This design was run with modified .lib files in place of the original ASAP7 PDK's. Gate delays, capacitances and power were changed (see the excerpt below), so these are not the results of the original ASAP7. The PDK's .lef, .gds and wire RC files are unchanged.

$ cat src/rtl/ap_chain_frame_sequencer.sv
// Frame sequencer for an ap_ctrl_chain kernel: issues cfg_frames start handshakes,
// drains the matching done handshakes, and supports abort and a no-progress timeout.
module ap_chain_frame_sequencer #(
  parameter int unsigned CNT_W = 16,
  parameter int unsigned TO_W  = 24
) (
  input  logic             clock,
  input  logic             reset,
  input  logic [CNT_W-1:0] cfg_frames,
  input  logic [TO_W-1:0]  cfg_timeout,
  input  logic             cmd_go,
  input  logic             cmd_abort,
  input  logic             sink_ready,
  output logic             ap_start,
  input  logic             ap_ready,
  input  logic             ap_done,
  output logic             ap_continue,
  output logic             busy,
  output logic             run_done,
  output logic             timeout_err,
  output logic [CNT_W-1:0] frames_started,
  output logic [CNT_W-1:0] frames_done
);

  typedef enum logic [1:0] {
    ST_IDLE  = 2'd0,
    ST_RUN   = 2'd1,
    ST_DRAIN = 2'd2,
    ST_ERR   = 2'd3
  } state_e;

  state_e             state_q, state_d;
  logic [CNT_W-1:0]   target_q, target_d;
  logic [CNT_W-1:0]   started_q, started_d;
  logic [CNT_W-1:0]   done_q, done_d;
  logic [TO_W-1:0]    tmo_lim_q, tmo_lim_d;
  logic [TO_W-1:0]    tmo_cnt_q, tmo_cnt_d;
  logic               ap_start_q, ap_start_d;
  logic               run_done_q, run_done_d;
  logic               tmo_err_q, tmo_err_d;

  logic               go_ok;
  logic               active;
  logic               start_hs;
  logic               done_hs;
  logic               tmo_pending;

  assign go_ok    = cmd_go && !cmd_abort;
  assign active   = (state_q == ST_RUN) || (state_q == ST_DRAIN);
  assign start_hs = ap_start_q && ap_ready;
  // A done is only accepted for a frame that was actually started.
  assign done_hs  = active && ap_done && ap_continue && (done_q != started_q);
  assign tmo_pending = ap_start_q || (started_q != done_q);

  // ---------------------------------------------------------------------------
  // State register
  // ---------------------------------------------------------------------------
  // NOTE: sequential state uses non-blocking assignments so every register
  // samples the pre-edge values computed by the combinational processes.
  always_ff @(posedge clock or posedge reset) begin
    if (reset) begin
      state_q    <= ST_IDLE;
      target_q   <= '0;
      started_q  <= '0;
      done_q     <= '0;
      tmo_lim_q  <= '0;
      tmo_cnt_q  <= '0;
      ap_start_q <= 1'b0;
      run_done_q <= 1'b0;
      tmo_err_q  <= 1'b0;
    end else begin
      state_q    <= state_d;
      target_q   <= target_d;
      started_q  <= started_d;
      done_q     <= done_d;
      tmo_lim_q  <= tmo_lim_d;
      tmo_cnt_q  <= tmo_cnt_d;
      ap_start_q <= ap_start_d;
      run_done_q <= run_done_d;
      tmo_err_q  <= tmo_err_d;
    end
  end

  // ---------------------------------------------------------------------------
  // Next-state logic
  // ---------------------------------------------------------------------------
  always_comb begin : next_state
    // NOTE: every variable gets a default first so no path can infer a latch.
    state_d    = state_q;
    target_d   = target_q;
    started_d  = started_q;
    done_d     = done_q;
    tmo_lim_d  = tmo_lim_q;
    tmo_cnt_d  = tmo_cnt_q;
    ap_start_d = ap_start_q;
    run_done_d = 1'b0;
    tmo_err_d  = tmo_err_q;

    unique case (state_q)
      ST_IDLE: begin
        ap_start_d = 1'b0;
        if (go_ok) begin
          if (cfg_frames != '0) begin
            state_d    = ST_RUN;
            target_d   = cfg_frames;
            tmo_lim_d  = cfg_timeout;
            started_d  = '0;
            done_d     = '0;
            tmo_cnt_d  = '0;
            tmo_err_d  = 1'b0;
            ap_start_d = 1'b1;
          end else begin
            run_done_d = 1'b1;
          end
        end
      end

      ST_RUN: begin
        if (start_hs) started_d = started_q + 1'b1;
        if (done_hs)  done_d    = done_q + 1'b1;
        // An outstanding start request still has to complete, so it stays in the target.
        if (cmd_abort) target_d = started_q + {{(CNT_W-1){1'b0}}, ap_start_q};
        if (started_d == target_d) begin
          state_d    = ST_DRAIN;
          ap_start_d = 1'b0;
        end else begin
          ap_start_d = 1'b1;
        end
      end

      ST_DRAIN: begin
        ap_start_d = 1'b0;
        if (done_hs) done_d = done_q + 1'b1;
        if (done_d == started_q) begin
          state_d    = ST_IDLE;
          run_done_d = 1'b1;
        end
      end

      ST_ERR: begin
        ap_start_d = 1'b0;
        if (cmd_abort) state_d = ST_IDLE;
      end

      default: begin
        state_d    = ST_IDLE;
        ap_start_d = 1'b0;
      end
    endcase

    // No-progress watchdog; a timeout overrides the start-hold rule and forces ERR.
    if (active && (tmo_lim_q != '0)) begin
      if (start_hs || done_hs) begin
        tmo_cnt_d = '0;
      end else if (tmo_pending) begin
        tmo_cnt_d = tmo_cnt_q + 1'b1;
        if (tmo_cnt_d == tmo_lim_q) begin
          state_d    = ST_ERR;
          ap_start_d = 1'b0;
          run_done_d = 1'b0;
          tmo_err_d  = 1'b1;
        end
      end else begin
        tmo_cnt_d = '0;
      end
    end
  end

  // ---------------------------------------------------------------------------
  // Output logic
  // ---------------------------------------------------------------------------
  always_comb begin : outputs
    ap_continue = 1'b0;
    unique case (state_q)
      ST_RUN, ST_DRAIN: ap_continue = sink_ready;
      ST_ERR:           ap_continue = 1'b1;
      default:          ap_continue = 1'b0;
    endcase
  end

  assign busy           = (state_q != ST_IDLE);
  assign ap_start       = ap_start_q;
  assign run_done       = run_done_q;
  assign timeout_err    = tmo_err_q;
  assign frames_started = started_q;
  assign frames_done    = done_q;

  // ---------------------------------------------------------------------------
  // Protocol invariants
  // ---------------------------------------------------------------------------
  a_start_held : assert property (@(posedge clock) disable iff (reset)
    (ap_start_q && !ap_ready) |=> (ap_start_q || (state_q == ST_ERR)));

  a_done_bound : assert property (@(posedge clock) disable iff (reset)
    (done_q <= started_q));

  a_start_bound : assert property (@(posedge clock) disable iff (reset)
    (started_q <= target_q));

endmodule
$ cat config.mk
export PLATFORM = asap7
export DESIGN_NAME = ap_chain_frame_sequencer
export DESIGN_NICKNAME = d
export VERILOG_FILES = /design/src/rtl/ap_chain_frame_sequencer.sv
export SDC_FILE = /design/constraint.sdc
export NUM_CORES = 1
export LEC_CHECK = 0
export ABC_AREA = 1
export BC_NLDM_LIB_FILES = /design/modified/asap7sc7p5t_AO_RVT_FF_nldm_211120.lib /design/modified/asap7sc7p5t_INVBUF_RVT_FF_nldm_220122.lib /design/modified/asap7sc7p5t_OA_RVT_FF_nldm_211120.lib /design/modified/asap7sc7p5t_SIMPLE_RVT_FF_nldm_211120.lib /design/modified/asap7sc7p5t_SEQ_RVT_FF_nldm_220123.lib
export BUFFER_PORTS_ARGS = -buffer_cell BUFx2_ASAP7_75t_R
export CORE_UTILIZATION = 60
export CORNER = BC
export CTS_BUF_LIST = BUFx8_ASAP7_75t_R
export DETAILED_ROUTE_END_ITERATION = 10
export HOLD_SLACK_MARGIN = 12.0
export PLACE_DENSITY = 0.82
export SKIP_LAST_GASP = 1
export SYNTH_ARGS = -nofsm -noshare
export SYNTH_HDL_FRONTEND = slang
export SYNTH_SLANG_ARGS = --single-unit
$ cat constraint.sdc
# times in ps, capacitances in fF
create_clock -name clock -period 870 [get_ports clock]
set_input_delay 130.5 -clock clock [delete_from_list [all_inputs] [get_ports clock]]
set_output_delay 130.5 -clock clock [all_outputs]
set_load 3 [all_outputs]
$ cat asap7_excerpts/config.mk
# Excerpt of asap7/config.mk
# The design's config.mk overrides what is set with ?=.
export DONT_USE_CELLS          = *x1p*_ASAP7* *xp*_ASAP7*
export DONT_USE_CELLS          += SDF* ICG*
export PLACE_DENSITY ?= 0.60
export MIN_ROUTING_LAYER       ?= M2
export MIN_CLK_ROUTING_LAYER   ?= M4
export MAX_ROUTING_LAYER       ?= M7
$ cat asap7_excerpts/tech.lef
# Excerpt of asap7/lef/asap7_tech_1x_201209.lef
LAYER M2
  TYPE ROUTING ;
  DIRECTION HORIZONTAL ;
  WIDTH 0.018 ;
  PITCH 0.045 0.036 ;
END M2
LAYER M3
  TYPE ROUTING ;
  DIRECTION VERTICAL ;
  PITCH 0.036 ;
  WIDTH 0.018 ;
END M3
LAYER M4
  TYPE ROUTING ;
  DIRECTION HORIZONTAL ;
  PITCH 0.048 ;
  WIDTH 0.024 ;
END M4
LAYER M5
  TYPE ROUTING ;
  DIRECTION VERTICAL ;
  PITCH 0.048 ;
  WIDTH 0.024 ;
END M5
LAYER M6
  TYPE ROUTING ;
  DIRECTION HORIZONTAL ;
  PITCH 0.064 ;
  WIDTH 0.032 ;
END M6
LAYER M7
  TYPE ROUTING ;
  DIRECTION VERTICAL ;
  PITCH 0.064 ;
  WIDTH 0.032 ;
  TYPE ROUTING ;
  DIRECTION VERTICAL ;
END M7
# Excerpt of asap7/lef/asap7sc7p5t_28_R_1x_220121a.lef
SITE asap7sc7p5t
  CLASS CORE ;
  SIZE 0.054 BY 0.270 ;
END asap7sc7p5t
$ cat asap7_excerpts/setRC.tcl
# Excerpt of asap7/setRC.tcl
# kohm/um and fF/um, for estimates until the routed wires are extracted.
set_layer_rc -layer M2 -resistance 4.62311E-02 -capacitance 1.84542E-01
set_layer_rc -layer M3 -resistance 3.63251E-02 -capacitance 1.53955E-01
set_layer_rc -layer M4 -resistance 2.03083E-02 -capacitance 1.89434E-01
set_layer_rc -layer M5 -resistance 1.93005E-02 -capacitance 1.71593E-01
set_layer_rc -layer M6 -resistance 1.18619E-02 -capacitance 1.76146E-01
set_layer_rc -layer M7 -resistance 1.25311E-02 -capacitance 1.47030E-01
set_wire_rc -signal -resistance 3.23151E-02 -capacitance 1.73323E-01
set_wire_rc -clock -resistance 5.13971E-02 -capacitance 1.44549E-01
$ cat asap7_excerpts/modified/cells.lib
/* modified .lib: these are not the original PDK's values */
/* Excerpt of the modified library that the flow read. Cells: for some kinds of gate, the type with
   the most instances after synthesis of the first run. Some cells of the worst setup path after
   synthesis of the first run are included. Delay tables are given for some arcs of that path, cut
   to the rows and columns near its slews and loads. Of an arc's conditions, only those that set its
   delay on the path are kept. The other tables are samples, cut to their first index points. All
   files have the units and conditions of the first. Other cells, attributes and tables are omitted.
   */
/* /design/modified/asap7sc7p5t_AO_RVT_FF_nldm_211120.lib (modified) */
library (asap7sc7p5t_AO_RVT_FF_nldm_211120) {
  delay_model : table_lookup;
  capacitive_load_unit (1,ff);
  leakage_power_unit : "1pW";
  time_unit : "1ps";
  voltage_unit : "1V";
  nom_voltage : 0.77;
  lu_table_template (delay_template_7x7_x1) {
    variable_1 : input_net_transition;
    variable_2 : total_output_net_capacitance;
  }
  cell (AO21x1_ASAP7_75t_R) {
    area : 0.08748;
    leakage_power () {
      value : 111.541;
    }
    pin (Y) {
      direction : output;
      function : "(A1 * A2) + (B)";
      timing () {
        related_pin : "B";
        timing_sense : positive_unate;
        timing_type : combinational;
        when : "(!A1 * A2)";
        cell_rise (delay_template_7x7_x1) {
          index_1 ("5, 10, 20");
          index_2 ("0.72, 1.44");
          values ( \
            "9.20527, 11.1052", \
            "10.5303, 12.4052", \
            "12.4184, 14.3321" \
          );
        }
      }
    }
    pin (A1) {
      direction : input;
      capacitance : 0.837011;
    }
    pin (A2) {
      direction : input;
      capacitance : 0.856134;
    }
    pin (B) {
      direction : input;
      capacitance : 0.856525;
    }
  }
}
/* /design/modified/asap7sc7p5t_INVBUF_RVT_FF_nldm_220122.lib (modified) */
library (asap7sc7p5t_INVBUF_RVT_FF_nldm_211120) {
  lu_table_template (delay_template_7x7_x1) {
    variable_1 : input_net_transition;
    variable_2 : total_output_net_capacitance;
  }
  cell (BUFx2_ASAP7_75t_R) {
    area : 0.0729;
    leakage_power () {
      value : 113.942;
    }
    pin (Y) {
      direction : output;
      function : "A";
      timing () {
        related_pin : "A";
        timing_sense : positive_unate;
        timing_type : combinational;
        cell_rise (delay_template_7x7_x1) {
          index_1 ("5, 10, 20");
          index_2 ("2.88, 5.76, 11.52");
          values ( \
            "14.2371, 18.0921, 25.3865", \
            "15.681, 19.5384, 26.8315", \
            "18.2362, 22.0838, 29.3758" \
          );
        }
      }
    }
    pin (A) {
      direction : input;
      capacitance : 0.611665;
    }
  }
  cell (INVx1_ASAP7_75t_R) {
    area : 0.04374;
    leakage_power () {
      value : 37.8348;
    }
    pin (Y) {
      direction : output;
      function : "!A";
      timing () {
        related_pin : "A";
        timing_sense : negative_unate;
        timing_type : combinational;
        cell_rise (delay_template_7x7_x1) {
          index_1 ("10, 20, 40, 80");
          index_2 ("0.72, 1.44, 2.88, 5.76, 11.52, 23.04");
          values ( \
            "7.20825, 9.56193, 13.7211, 22.0047, 38.4438, 71.2655", \
            "9.46811, 12.5945, 17.521, 25.8089, 42.1958, 74.941", \
            "12.625, 16.771, 23.3704, 33.3634, 50.01, 82.8861", \
            "16.969, 22.6613, 31.4585, 44.9116, 65.0659, 98.058" \
          );
        }
      }
    }
    pin (A) {
      direction : input;
      capacitance : 0.840971;
    }
  }
}
/* /design/modified/asap7sc7p5t_OA_RVT_FF_nldm_211120.lib (modified) */
library (asap7sc7p5t_OA_RVT_FF_nldm_211120) {
  lu_table_template (delay_template_7x7_x1) {
    variable_1 : input_net_transition;
    variable_2 : total_output_net_capacitance;
  }
  cell (OAI21x1_ASAP7_75t_R) {
    area : 0.11664;
    leakage_power () {
      value : 119.963;
    }
    pin (Y) {
      direction : output;
      function : "(!A1 * !A2) + (!B)";
    }
    pin (A1) {
      direction : input;
      capacitance : 1.42509;
    }
    pin (A2) {
      direction : input;
      capacitance : 1.24076;
    }
    pin (B) {
      direction : input;
      capacitance : 1.58572;
    }
  }
  cell (OAI22x1_ASAP7_75t_R) {
    area : 0.1458;
    pin (Y) {
      direction : output;
      function : "(!A1 * !A2) + (!B1 * !B2)";
      timing () {
        related_pin : "B2";
        timing_sense : negative_unate;
        timing_type : combinational;
        when : "(A1 * A2 * !B1)";
        cell_rise (delay_template_7x7_x1) {
          index_1 ("20, 40, 80");
          index_2 ("0.72, 1.44");
          values ( \
            "12.0445, 14.0239", \
            "15.6074, 18.1552", \
            "20.6835, 23.8956" \
          );
        }
      }
    }
    pin (A1) {
      direction : input;
      capacitance : 1.37729;
    }
    pin (A2) {
      direction : input;
      capacitance : 1.53547;
    }
    pin (B1) {
      direction : input;
      capacitance : 1.27005;
    }
    pin (B2) {
      direction : input;
      capacitance : 1.43665;
    }
  }
}
/* /design/modified/asap7sc7p5t_SIMPLE_RVT_FF_nldm_211120.lib (modified) */
library (asap7sc7p5t_SIMPLE_RVT_FF_nldm_250407) {
  lu_table_template (delay_template_7x7) {
    variable_1 : input_net_transition;
    variable_2 : total_output_net_capacitance;
  }
  power_lut_template (power_template_7x7) {
    variable_1 : input_transition_time;
    variable_2 : total_output_net_capacitance;
  }
  cell (AND2x2_ASAP7_75t_R) {
    area : 0.08748;
    cell_leakage_power : 102.356;
    leakage_power () {
      value : 102.356;
    }
    pin (Y) {
      direction : output;
      function : "(A * B)";
      timing () {
        related_pin : "A";
        timing_sense : positive_unate;
        timing_type : combinational;
        cell_rise (delay_template_7x7) {
          index_1 ("40, 80");
          index_2 ("1.44, 2.88, 5.76");
          values ( \
            "21.6869, 24.4891, 29.3006", \
            "25.3805, 28.2735, 33.1547" \
          );
        }
      }
    }
    pin (A) {
      direction : input;
      capacitance : 0.667322;
    }
    pin (B) {
      direction : input;
      capacitance : 0.680873;
    }
  }
  cell (NAND2x1_ASAP7_75t_R) {
    area : 0.08748;
    cell_leakage_power : 73.753;
    leakage_power () {
      value : 73.753;
    }
    pin (Y) {
      direction : output;
      function : "(!A) + (!B)";
      timing () {
        related_pin : "A";
        timing_sense : negative_unate;
        timing_type : combinational;
        cell_rise (delay_template_7x7) {
          index_1 ("5, 10, 20");
          index_2 ("0.72, 1.44, 2.88");
          values ( \
            "8.37534, 10.5378, 14.7412", \
            "10.1455, 12.3209, 16.5529", \
            "13.2778, 15.8662, 20.2651" \
          );
        }
      }
    }
    pin (A) {
      direction : input;
      capacitance : 1.34872;
    }
    pin (B) {
      direction : input;
      capacitance : 1.35069;
    }
  }
  cell (NOR2x1_ASAP7_75t_R) {
    area : 0.08748;
    cell_leakage_power : 62.8459;
    leakage_power () {
      value : 62.8459;
    }
    pin (Y) {
      direction : output;
      function : "(!A * !B)";
      timing () {
        related_pin : "A";
        timing_sense : negative_unate;
        timing_type : combinational;
        cell_fall (delay_template_7x7) {
          index_1 ("5, 10, 20, 40");
          index_2 ("0.72, 1.44, 2.88, 5.76");
          values ( \
            "8.15085, 10.2386, 14.2674, 22.1692", \
            "9.91527, 12.0236, 16.0765, 24.0114", \
            "12.5991, 15.2718, 19.7542, 27.7378", \
            "16.2181, 19.7352, 25.5605, 35.062" \
          );
        }
      }
      internal_power () {
        related_pin : "B";
        rise_power (power_template_7x7) {
          index_1 ("5, 10");
          index_2 ("0.72, 1.44, 2.88");
          values ( \
            "0.91496, 0.936105, 0.953111", \
            "0.891451, 0.908986, 0.932095" \
          );
        }
      }
    }
    pin (A) {
      direction : input;
      capacitance : 1.23107;
    }
    pin (B) {
      direction : input;
      capacitance : 1.24773;
    }
  }
  cell (OR4x1_ASAP7_75t_R) {
    area : 0.10206;
    cell_leakage_power : 96.9719;
    leakage_power () {
      value : 96.9719;
    }
    pin (Y) {
      direction : output;
      function : "(A) + (B) + (C) + (D)";
      timing () {
        related_pin : "A";
        timing_sense : positive_unate;
        timing_type : combinational;
        cell_rise (delay_template_7x7) {
          index_1 ("5, 10");
          index_2 ("0.72, 1.44, 2.88");
          values ( \
            "9.06219, 10.9333, 14.4424", \
            "10.357, 12.2304, 15.7497" \
          );
        }
      }
    }
    pin (A) {
      direction : input;
      capacitance : 0.755469;
    }
    pin (B) {
      direction : input;
      capacitance : 0.705692;
    }
    pin (C) {
      direction : input;
      capacitance : 0.704184;
    }
    pin (D) {
      direction : input;
      capacitance : 0.725009;
    }
  }
  cell (TIEHIx1_ASAP7_75t_R) {
    area : 0.04374;
    cell_leakage_power : 0.942682;
    leakage_power () {
      value : 0.942682;
    }
    pin (H) {
      direction : output;
      function : "1";
    }
  }
  cell (XOR2x2_ASAP7_75t_R) {
    area : 0.16038;
    cell_leakage_power : 160.874;
    leakage_power () {
      value : 160.874;
    }
    pin (Y) {
      direction : output;
      function : "(A * !B) + (!A * B)";
      timing () {
        related_pin : "A";
        timing_sense : non_unate;
        timing_type : combinational;
        cell_rise (delay_template_7x7) {
          index_1 ("5, 10, 20");
          index_2 ("1.44, 2.88, 5.76");
          values ( \
            "21.1238, 23.4879, 27.5124", \
            "22.4656, 24.8335, 28.8571", \
            "24.7992, 27.1691, 31.1953" \
          );
        }
      }
      internal_power () {
        related_pin : "B";
        rise_power (power_template_7x7) {
          index_1 ("5, 10, 20");
          index_2 ("1.44, 2.88, 5.76");
          values ( \
            "1.83778, 1.85697, 1.88864", \
            "1.82038, 1.84345, 1.86851", \
            "1.81052, 1.83217, 1.86024" \
          );
        }
      }
    }
    pin (A) {
      direction : input;
      capacitance : 1.03566;
    }
    pin (B) {
      direction : input;
      capacitance : 1.12501;
    }
  }
}
/* /design/modified/asap7sc7p5t_SEQ_RVT_FF_nldm_220123.lib (modified) */
library (asap7sc7p5t_SEQ_RVT_FF_nldm_220123) {
  lu_table_template (delay_template_7x7) {
    variable_1 : input_net_transition;
    variable_2 : total_output_net_capacitance;
  }
  power_lut_template (passive_power_template_7x1) {
    variable_1 : input_transition_time;
  }
  cell (DFFASRHQNx1_ASAP7_75t_R) {
    area : 0.37908;
    leakage_power () {
      value : 266.939;
    }
    pin (QN) {
      direction : output;
      function : "IQN";
      timing () {
        related_pin : "CLK";
        timing_sense : non_unate;
        timing_type : rising_edge;
        cell_rise (delay_template_7x7) {
          index_1 ("5, 10, 20");
          index_2 ("0.72, 1.44, 2.88");
          values ( \
            "41.3772, 45.3329, 51.862", \
            "43.0741, 47.0411, 53.5734", \
            "46.1068, 50.0743, 56.606" \
          );
        }
      }
    }
    pin (CLK) {
      direction : input;
      capacitance : 0.613845;
      internal_power () {
        when : "(!D * !RESETN * !SETN * !QN)";
        rise_power (passive_power_template_7x1) {
          index_1 ("5, 10");
          values ( \
            "0.525165, 0.517566" \
          );
        }
      }
    }
    pin (D) {
      direction : input;
      capacitance : 0.760583;
    }
    pin (RESETN) {
      direction : input;
      capacitance : 0.979549;
    }
    pin (SETN) {
      direction : input;
      capacitance : 1.42064;
    }
    ff (IQN,IQNN) {
      clear : "!SETN";
      clocked_on : "CLK";
      next_state : "!D";
      preset : "!RESETN";
    }
  }
}
(results with the modified .lib)
Word-level counts from Yosys, hierarchy flattened
Cells that the tools add are included.
Cells by class
  add/sub/neg operators: 4
  eq/ne operators: 10
  mux-type cells: 53
  reduce and logical (&&, ||, !) cells: 25
Operators by type and width (number)
  $mux W16: 10
  $mux W24: 6
  $pmux W16 S2: 2
  $pmux W16 S3: 1
  $add A16 B1 Y16 const B: 2
  $eq A16 B16 Y1: 2
  $ne A16 B16 Y1: 2
  $add A24 B1 Y24 const B: 1
  $eq A24 B24 Y1: 1
  $reduce_bool A24 Y1: 1
  $mux W1: 21
  $mux W2: 9
  $add A16 B1 Y16: 1
  $reduce_bool A16 Y1: 1
  $reduce_and A3 Y1: 4
  $reduce_bool A2 Y1: 5
  $pmux W2 S4: 1
  $logic_and A1 B1 Y1: 6
  $eq A2 B2 Y1 const B: 2
  $ne A2 B2 Y1 const B: 2
  $pmux W1 S2: 2
  $reduce_or A2 Y1: 2
  $logic_or A1 B1 Y1: 3
  $pmux W1 S3: 1
  other kinds (4): 4
Word-level totals
  register bits: 101
  input port bits: 47
  output and inout bits: 37
  word-level logic and storage cells: 101

Logic depth before layout (Yosys ltp)
Gate-level depths: netlist of the first run.
  word-level depth: 14
  mapped depth: 15
  mapped depth without buffers: 13

Least setup slack after synthesis of the first run
Ideal clock, no wire load.
  kind: input-to-reg
  start: input port cmd_abort
  end: register tmo_cnt_q[10]
  library setup time: 17.6 ps
  data arrival time: 351.0 ps
  data required time: 852.4 ps
  setup slack: 501.4 ps
  stages on the path: 11
  buffers on the path: 3
  path through: BUFx2 > NOR2x1 > INVx1 > AO21x1 > BUFx2 > NOR2x2 > INVx1 > AND2x2 > INVx1 > BUFx2 > OAI22x1
On the way
  longest elaborated chain between the ends: 4
Ends and longest elaborated chain
  start, declared: line 12  | input logic cmd_abort,
  $logic_not A1 Y1: line 48  | assign go_ok = cmd_go && !cmd_abort;
  $logic_and A1 B1 Y1: line 48
  $reduce_bool A2 Y1 (no source line)
  $reduce_and A3 Y1 (no source line)
  end signal, assigned: line 77  | tmo_cnt_q <= tmo_cnt_d;
  end, declared: line 37  | logic [TO_W-1:0] tmo_cnt_q, tmo_cnt_d;
No other way between the ends.
A chain may end at the register's enable or synchronous reset.

Final worst setup path of the first run
  start: input port cmd_abort
  end: register tmo_cnt_q[17]
Same word-level chain as after synthesis.

Use of the excerpt's cells after synthesis of the first run
Cells by type
  NOR2x1: number 118, area of all instances 10.323 µm²
  DFFASRHQNx1: number 101, area of all instances 38.287 µm²
  INVx1: number 92, area of all instances 4.024 µm²
  NAND2x1: number 88, area of all instances 7.698 µm²
  AO21x1: number 64, area of all instances 5.599 µm²
  OAI21x1: number 61, area of all instances 7.115 µm²
  XOR2x2: number 49, area of all instances 7.859 µm²
  OAI22x1: number 33, area of all instances 4.811 µm²
  BUFx2: number 33, area of all instances 2.406 µm²
  OR4x1: number 32, area of all instances 3.266 µm²
  AND2x2: number 23, area of all instances 2.012 µm²
  TIEHIx1: number 1, area of all instances 0.044 µm²
  types not in the excerpt (27): number 243, area of all instances 30.851 µm²
  all cells: number 938, area of all instances 124.294 µm²

Worst setup path after synthesis of the first run, arc by arc
Ideal clock, no wire load.
Start of the path
  kind: input-to-reg
  input arrival: 130.5 ps
Arcs
  BUFx2: arc A to Y, edge in and out rise to rise, slew at the input 0.0 ps, fanout 6, load 5.16 fF, arc delay 15.8 ps, arrival at the output 146.3 ps
  NOR2x1: arc A to Y, edge in and out rise to fall, slew at the input 17.1 ps, fanout 2, load 1.57 fF, arc delay 14.7 ps, arrival at the output 161.1 ps
  INVx1: arc A to Y, edge in and out fall to rise, slew at the input 16.7 ps, fanout 1, load 0.85 fF, arc delay 9.2 ps, arrival at the output 170.3 ps
  AO21x1: arc B to Y, edge in and out rise to rise, slew at the input 10.9 ps, fanout 1, load 0.61 fF, arc delay 10.4 ps, arrival at the output 180.7 ps
  BUFx2: arc A to Y, edge in and out rise to rise, slew at the input 6.6 ps, fanout 9, load 8.47 fF, arc delay 22.0 ps, arrival at the output 202.7 ps
  NOR2x2: arc B to Y, edge in and out rise to fall, slew at the input 26.2 ps, fanout 10, load 8.10 fF, arc delay 23.6 ps, arrival at the output 226.3 ps
  INVx1: arc A to Y, edge in and out fall to rise, slew at the input 37.6 ps, fanout 7, load 6.08 fF, arc delay 33.4 ps, arrival at the output 259.6 ps
  AND2x2: arc A to Y, edge in and out rise to rise, slew at the input 46.4 ps, fanout 2, load 1.59 fF, arc delay 22.6 ps, arrival at the output 282.2 ps
  INVx1: arc A to Y, edge in and out rise to fall, slew at the input 10.5 ps, fanout 5, load 5.48 fF, arc delay 19.1 ps, arrival at the output 301.3 ps
  BUFx2: arc A to Y, edge in and out fall to fall, slew at the input 30.9 ps, fanout 10, load 14.18 fF, arc delay 34.7 ps, arrival at the output 336.0 ps
  OAI22x1: arc B2 to Y, edge in and out fall to rise, slew at the input 35.7 ps, fanout 1, load 0.76 fF, arc delay 15.0 ps, arrival at the output 351.0 ps
At the end point
  data arrival time: 351.0 ps
  data required time: 852.4 ps
  setup slack: 501.4 ps

(results with the modified .lib)
==> results of run 1 <==
## metal layers
layer,vias up,share of wire [%]
M1,3274,-
M2,4827,37
M3,650,47
M4,65,14
M5,0,1.8
M6,0,0
M7,-,0
## worst max-delay path, delay by kind of cell
kind	cells	cell delay [ps]
buf+inv	5	261
simple gates	3	72
compound gates	2	67
## report_power, final
part	switching (mW)	internal, mW	total, mW	leakage [nW]
Clock	0.0745	0.0824	0.157	2.19
Sequential	0.0728	0.315	0.388	15.2
Combinational	0.340	0.317	0.657	71.9
## kinds of logic after synthesis
| family | Yosys count | synth area share, % |
|---|---|---|
| XOR/XNOR | 89 | 11.6 |
| other | 1 | 0.0352 |
| buffers and inverters | 148 | 6.98 |
| AND/OR/NAND/NOR | 355 | 27.6 |
| flip-flops | 101 | 30.8 |
| AO/OA/AOI/OAI | 244 | 22.9 |
## worst max path at each step
stage / startpoint / slack [ps] / depth (start not counted) / endpoint
2_1_floorplan: reset / 493 / 1 / ap_start
3_3_place_gp: cmd_abort / 290 / 10 / tmo_cnt_q[19]
3_5_place_dp: cmd_abort / 284 / 10 / tmo_cnt_q[20]
4_1_cts: cmd_abort / 331 / 10 / tmo_cnt_q[20]
5_1_grt: cmd_abort / 275 / 10 / tmo_cnt_q[20]
6_report: cmd_abort / 274 / 10 / tmo_cnt_q[17]
## final cells by class
| type | count | area share (%) |
|---|---|---|
| repair buffers | 85 | 4.58 |
| clock buffers | 9 | 1.16 |
| inverters | 96 | 3.16 |
| flip-flops and latches | 101 | 28.2 |
| tie cells | 101 | 3.25 |
| multi-input cells | 688 | 56.9 |
| well taps | 106 | 2.28 |
| clock inverters | 6 | 0.504 |
## registers in the layout, summed over array words and instances, names as in the netlist
name            flops
run_done            1
target_q           16
tmo_lim_q          24
state_q             2
ap_start            1
timeout_err         1
frames_done        16
tmo_cnt_q          24
frames_started     16
## placed cells by master, fill, tap and decap left out, types with 2 or more instances in the layout
cell type / instances
AOI21x1: 35
OAI22x1: 33
AND2x2: 23
DFFASRHQNx1: 101
INVx5: 2
AO21x1: 64
AO31x2: 8
NOR3x1: 4
XNOR2x2: 29
OR5x1: 3
OA21x2: 13
OA211x2: 10
TIEHIx1: 101
AND3x4: 2
NAND3x1: 6
OAI21x1: 61
INVx1: 92
OR2x2: 32
NOR2x1: 118
AOI211x1: 2
BUFx3: 2
BUFx8: 9
OR3x1: 11
NAND2x1: 88
XOR2x2: 49
NAND2x2: 12
AO32x1: 15
XNOR2x1: 9
BUFx2: 83
NOR2x2: 14
AND3x1: 7
AOI22x1: 2
INVx2: 6
OR4x1: 32
XOR2x1: 2
## through the flow
| step | cells | hold WS (ps) | area (sq um) | total power [mW] | worst slack [ps] |
|---|---|---|---|---|---|
| finish | 1192 | 45.2 | 136 | 1.20 | 274 |
| global route | 1192 | 47.5 | 136 | 1.23 | 275 |
| CTS | 1192 | 46.1 | 136 | 1.20 | 331 |
| detailed placement | 1177 | 45.3 | 134 | 1.05 | 284 |
| global placement | 1177 | 44.1 | 134 | 1.04 | 290 |
| floorplan | 1038 | 42.6 | 129 | 0.996 | 493 |
==> metrics.txt, run 1 <==
later-pin clock latency in the skew report=43 ps; VDD IR max=3.47 mV; status=complete, no violations; Fillers=1,113; final setup TNS=0 ps; WP data arrival=618 ps; setup repair after global routing missed its margin=false; grt M4 use=3.53%; Worst Hold Path EP=timeout_err; R2R Setup Slk=333 ps; synth top area cells=DFFASRHQNx1 31%, NOR2x1 8.3%, XOR2x2 6.3%; Starting Density=60.5%; cell area after synthesis=124 sq um; Worst EP required=892 ps; GRT Util Overall=11.8%; worst-path fanout max=55; CTS clk-pin slew, worst paths=15 ps; Hold Vio Cnt, Final=0; worst-margin pin slew=266 ps; Longest Clk Path Bufs=2; port buffer count=83; Leak=89.3 nW; Worst R2R Start=state_q[1]; worst min path class=register to register; Final period util=68.5%; # clock sinks=101; max-slew violations=0; worst setup path class=input pin to register; Syn Inst Count=938; RR Endpoint=tmo_cnt_q[17]; f_max=1.68 GHz; wire length on M2=955 um; final core utilization=66.1%; area of the multi-input gates=77.3 sq um; DRT Pass-1 Iters=4; vias=8,816; die height=16.4 um; M3 wire length=1220 um; leading area contributor after synthesis=DFFASRHQNx1; ANT cells=0; Tmin final=596 ps; Layout Nets=1,129; gpl congestion=0.590; ys flop type=DFFASRHQNx1; async set-reset flop share out of synthesis=100%; critical hold path startpoint=timeout_err; routing usage on M3=22.8%; first-pass GRT wire length=4040 um; GR peak layer=M2; relative slew slack=17.0%; Core Footprint=206 sq um; Startpoint Class=input pin; CP Cell Sequence=BUFx2, NOR2x1, INVx1, AO21x1, NOR2x2, BUFx3, INVx1, AND2x2, INVx1, OAI22x1; initial DRC count=198; clock root cell=BUFx8; Via density=7.40; Max-cap violations=0; sequential share of the synthesized area=30.8%; fraction of layout cells with a size suffix above 1=27.4%; row cnt=53; Synthesis Warnings=1; Post-CTS Setup Bufs=0; CTS tree=built; most used cell, CP=INVx1; clk_skew=4.54 ps; cts hold-fix bufs=0; final WL=2580 um; pin count of the biggest net entering global routing=70; GRT M2 Usage=29.5%; Yosys reg bits=101; most common cell in the synthesized netlist=NOR2x1; synth cell count leaders=118 x NOR2x1, 101 x DFFASRHQNx1, 92 x INVx1, 88 x NAND2x1, 64 x AO21x1; Final setup viols=0; die width=16.4 um; Yosys cell types=39; H-tree Lvls=3; P&R area growth vs syn=9.30%; vias in the first global route=8,011; DRC Markers=0; Register Area=38.3 sq um; post-cts repair resize count=0; post-route ant nets=0; P per Cell Area=8840 nW/um^2; post-synth top area share=30.8%; die area=269 sq um; Ports=84; CTS Buf Count=9; Critical-path top delay cell=INVx1; largest stage delay on the critical path=90 ps; Post-DP HPWL=1970 um; GRT Residual Overflow=0; Avg WL per Cell=2.16 um; Mean Syn Cell Area=0.133 sq um; Critical Path Sink Type=register; hold depth=1; M4 WL=353 um; cells on worst reg2reg path=8
Power figures use the tool's default switching activity.
==> run 2, diff against run 1 <==
- clock period: 870 -> 614 ps (I/O delays scaled with it)
(results with the modified .lib)
==> metrics.txt, run 2 (synthesis results as in run 1) <==
Worst EP required=638 ps; Ports=84; Buf+Inv Stages, Crit Path=4; Worst Hold Path EP=target_q[4]; vias=8,978; final setup TNS=0 ps; vias in the first global route=8,026; max-slew violations=0; DRC Markers=0; Via density=7.51; GRT Residual Overflow=0; Tmin final=419 ps; f_max=2.39 GHz; P per Cell Area=12,600 nW/um^2; Leak=89.7 nW; Post-DP HPWL=2000 um; die area=269 sq um; worst-path fanout max=24; VDD IR max=3.96 mV; CP Cell Sequence=BUFx2, NOR2x1, INVx1, AO21x1, NOR2x2, INVx1, AND2x2, INVx1, OAI22x1; post-route ant nets=0; CTS clk-pin slew, worst paths=15 ps; ANT cells=0; Max-cap violations=0; dpl cells=1,179; Fillers=1,112; later-pin clock latency in the skew report=44 ps; CTS tree=built; cells on worst reg2reg path=6; largest stage delay on the critical path=91 ps; Longest Clk Path Bufs=2; leading cell type in the layout, fill and taps excluded=NOR2x1; H-tree Lvls=3; post-cts repair resize count=0; DRT Pass-1 Iters=4; clock root cell=BUFx8; worst-margin pin slew=274 ps; critical hold path startpoint=target_q[4]; RR Endpoint=target_q[0]; P&R area growth vs syn=9.77%; R2R Setup Slk=198 ps; Hold Vio Cnt, Final=0; Startpoint Class=input pin; clk_skew=4.34 ps; Starting Density=60.5%; first-pass GRT wire length=4090 um; worst min path class=register to register; Core Footprint=206 sq um; worst setup path class=input pin to register; area of the multi-input gates=77.3 sq um; post-layout total power=1.71 mW; pin count of the biggest net entering global routing=67; CTS Buf Count=9; Critical-path top delay cell=INVx1; Post-CTS Setup Bufs=0; die height=16.4 um; final WL=2610 um; Layout Nets=1,131; Post-DP Area=134 sq um; most frequent cells in the layout=118 x NOR2x1, 101 x DFFASRHQNx1, 101 x TIEHIx1; Avg WL per Cell=2.18 um; Worst R2R Start=state_q[1]; GRT Util Overall=12.0%; Final setup viols=0; row cnt=53; Final Cell Area=136 sq um; WP data arrival=443 ps; Final period util=68.3%; status=complete, no violations; gpl congestion=0.605; setup repair after global routing missed its margin=false; relative slew slack=14.5%; final setup margin=195 ps; cts hold-fix bufs=0; Non-Filler Instances=1,195; pre-CTS setup slack=163 ps; largest registers=tmo_cnt_q x24, tmo_lim_q x24; delay-heaviest family, CP=buffers and inverters; die width=16.4 um; port buffer count=83; # clock sinks=101; Register Area=38.3 sq um; fraction of layout cells with a size suffix above 1=27.7%; Critical Path Sink Type=register; initial DRC count=246; most used cell, CP=INVx1; hold depth=1
-- run 2: worst reg2reg max path: cells and delay by family, from the launching register on --
kind / cells / stage delay [ps]
buf+inv: 2 / 154
simple gates: 2 / 133
flops: 1 / 96
compound gates: 2 / 30
-- run 2: final cells by class --
class	instances	area share (%)
inverter	96	3.14
tie	101	3.24
sequential	101	28.1
timing repair buffer	87	4.69
multi-input combinational	688	56.6
tap	106	2.27
clock inverter	7	0.801
clock buffer	9	1.15
-- run 2: worst max path at each step --
stage | from | end | slack [ps] | cells after the start
final | cmd_abort | tmo_cnt_q[19] | 195 | 9
after detailed placement | cmd_abort | tmo_cnt_q[21] | 163 | 9
after CTS | state_q[1] | target_q[0] | 207 | 6
after floorplan | reset | ap_start | 275 | 1
after global routing | state_q[1] | target_q[0] | 188 | 6
after global placement | cmd_abort | tmo_cnt_q[19] | 166 | 9
-- run 2: routing by layer --
metal	share of wire [%]	vias to the layer above	wire length [um]	global-route usage, %
M3	48	646	1240	23.0
M1	-	3278	-	-
M2	37	4988	962	30.6
M4	13	66	352	2.89
M5	2.1	0	54	2.56
M7	0	-	0	0
M6	0	0	0	0
-- run 2: report_power, final --
group          total, mW  internal, mW  leakage (nW)  switching (mW)
sequential         0.549         0.446          15.2           0.103
combinational      0.930         0.447          72.1           0.483
clock              0.234         0.120          2.40           0.114
-- run 2: per-stage QoR --
step | hold slack (ps) | util, %
2_1_floorplan | 42.6 | -
3_3_place_gp | 44.3 | 65.1
3_5_place_dp | 44.7 | 65.1
4_1_cts | 45.1 | 66.4
5_1_grt | 46.0 | 66.4
6_report | 45.7 | 66.4
==> run 3, diff against run 2 <==
- clock period: 614 -> 410 ps (I/O delays scaled with it)
(results with the modified .lib)
==> metrics.txt, run 3 (synthesis results as in run 1) <==
Starting Density=60.5%; CTS Buf Count=9; hold depth=2; cts hold-fix bufs=0; cells on worst reg2reg path=13; Layout Nets=1,152; gpl congestion=0.632; Crit path depth=13; CTS clk-pin slew, worst paths=20 ps; die width=16.4 um; Final Cell Area=138 sq um; Hold Vio Cnt, Final=0; Non-Filler Instances=1,216; post-cts repair resize count=0; status=complete, no violations; worst min path class=input pin to register; Psw=1.05 mW; Worst EP required=436 ps; port buffer count=83; largest stage delay on the critical path=74 ps; clk_skew=4.89 ps; Ports=84; Hold Worst Slack=24.1 ps; Final setup viols=0; most used cell, CP=NOR2x1; worst-path fanout max=16; relative slew slack=50.3%; P per Cell Area=19,000 nW/um^2; ANT cells=0; most frequent cells in the layout=118 x NOR2x1, 101 x DFFASRHQNx1, 101 x TIEHIx1; Post-DP HPWL=2060 um; worst setup path class=register to register; max-slew violations=0; Avg WL per Cell=2.18 um; final WL=2660 um; first-pass GRT wire length=4180 um; GRT Residual Overflow=0; Critical-path top delay cell=DFFASRHQNx1; Final period util=87.6%; final setup TNS=0 ps; DRT Pass-1 Iters=4; Via density=7.47; pre-CTS setup slack=58.9 ps; Longest Clk Path Bufs=2; CTS tree=built; pin count of the biggest net entering global routing=55; Critical Path Sink Type=register; row cnt=53; Buf+Inv Stages, Crit Path=0; delay-heaviest family, CP=simple AND/OR/NAND/NOR gates; die height=16.4 um; f_max=2.79 GHz; GRT Util Overall=12.2%; Max-cap violations=0; VDD IR max=7.75 mV; fraction of layout cells with a size suffix above 1=29.1%; Startpoint Class=register; leading cell type in the layout, fill and taps excluded=NOR2x1; initial DRC count=160; Internal Pwr Total=1.57 mW; clock share of power=13.7%; post-route ant nets=0; CP Cell Sequence=XNOR2x1, NAND2x1, NOR2x2, NAND2x2, OAI21x1, NOR2x1, XNOR2x2, NOR2x1, NAND2x1, NOR2x1, AOI21x1, OAI21x1, NAND2x2; P&R area growth vs syn=11.0%; vias=9,084; Core Footprint=206 sq um; Gate power share=55.5%; dpl cells=1,200; Post-DP Area=136 sq um; vias in the first global route=8,254; die area=269 sq um; later-pin clock latency in the skew report=43 ps; clock root cell=BUFx8; Post-CTS Setup Bufs=0; sw frac=40.1%; R2R Setup Slk=51 ps; final core utilization=67.1%; setup repair after global routing missed its margin=false; Tmin final=359 ps; WP data arrival=385 ps; post-layout total power=2.62 mW; H-tree Lvls=3; Seq pwr share=30.8%; DRC Markers=0; # clock sinks=101; final setup margin=51.0 ps; worst-margin pin slew=159 ps; Leak=93.1 nW; largest registers=tmo_cnt_q x24, tmo_lim_q x24
[run 3: changes by cell type in the layout (fill, tap and decap cells not counted)]
cell / delta
INVx4: +1
CKINVDCx6p67: -1
INVx2: -1
INVx5: +1
BUFx8: +1
BUFx6f: +1
BUFx3: +20
CKINVDCx5p33: -1
[run 3: worst paths after layout]
path	end	from
max in group asynchronous	frames_done[12]	reset
setup / recovery	state_q[1]	frames_started[3]
min in group asynchronous	target_q[2]	reset
setup reg to reg	state_q[1]	frames_started[3]
hold reg to reg	timeout_err	timeout_err
hold / removal	tmo_lim_q[4]	cfg_timeout[4]
[run 3: area by class of cell]
cell class / instances / area [sq um]
tap: 106 / 3.09
fill: 1119 / 67.6
clock buffer: 10 / 1.75
inverter: 96 / 4.29
tie: 101 / 4.42
clock inverter: 6 / 0.554
sequential: 101 / 38.3
multi-input combinational: 688 / 77.3
timing repair buffer: 108 / 8.30
[run 3: worst reg2reg max path, stage by stage, from the launching register on]
cell and delay [ps]:
DFFASRHQNx1 74, XNOR2x1 27, NAND2x1 21, NOR2x2 15, NAND2x2 24, OAI21x1 47, NOR2x1 31, XNOR2x2 25
NOR2x1 11, NAND2x1 18, NOR2x1 16, AOI21x1 11, OAI21x1 13, NAND2x2 10
[run 3: power by group through the flow]
stage / Combinational (mW) / Clock, mW / Sequential [mW]
2_1_floorplan: 1.31 / 0 / 0.801
3_3_place_gp: 1.44 / 0 / 0.818
3_5_place_dp: 1.45 / 0 / 0.819
4_1_cts: 1.45 / 0.362 / 0.807
5_1_grt: 1.50 / 0.372 / 0.813
6_report: 1.45 / 0.360 / 0.806
[run 3: layer usage]
metal,wire length (um),global-route usage [%]
M7,0,0
M6,0,0
M5,49,1.61
M4,377,3.38
M3,1240,23.2
M2,989,31.6
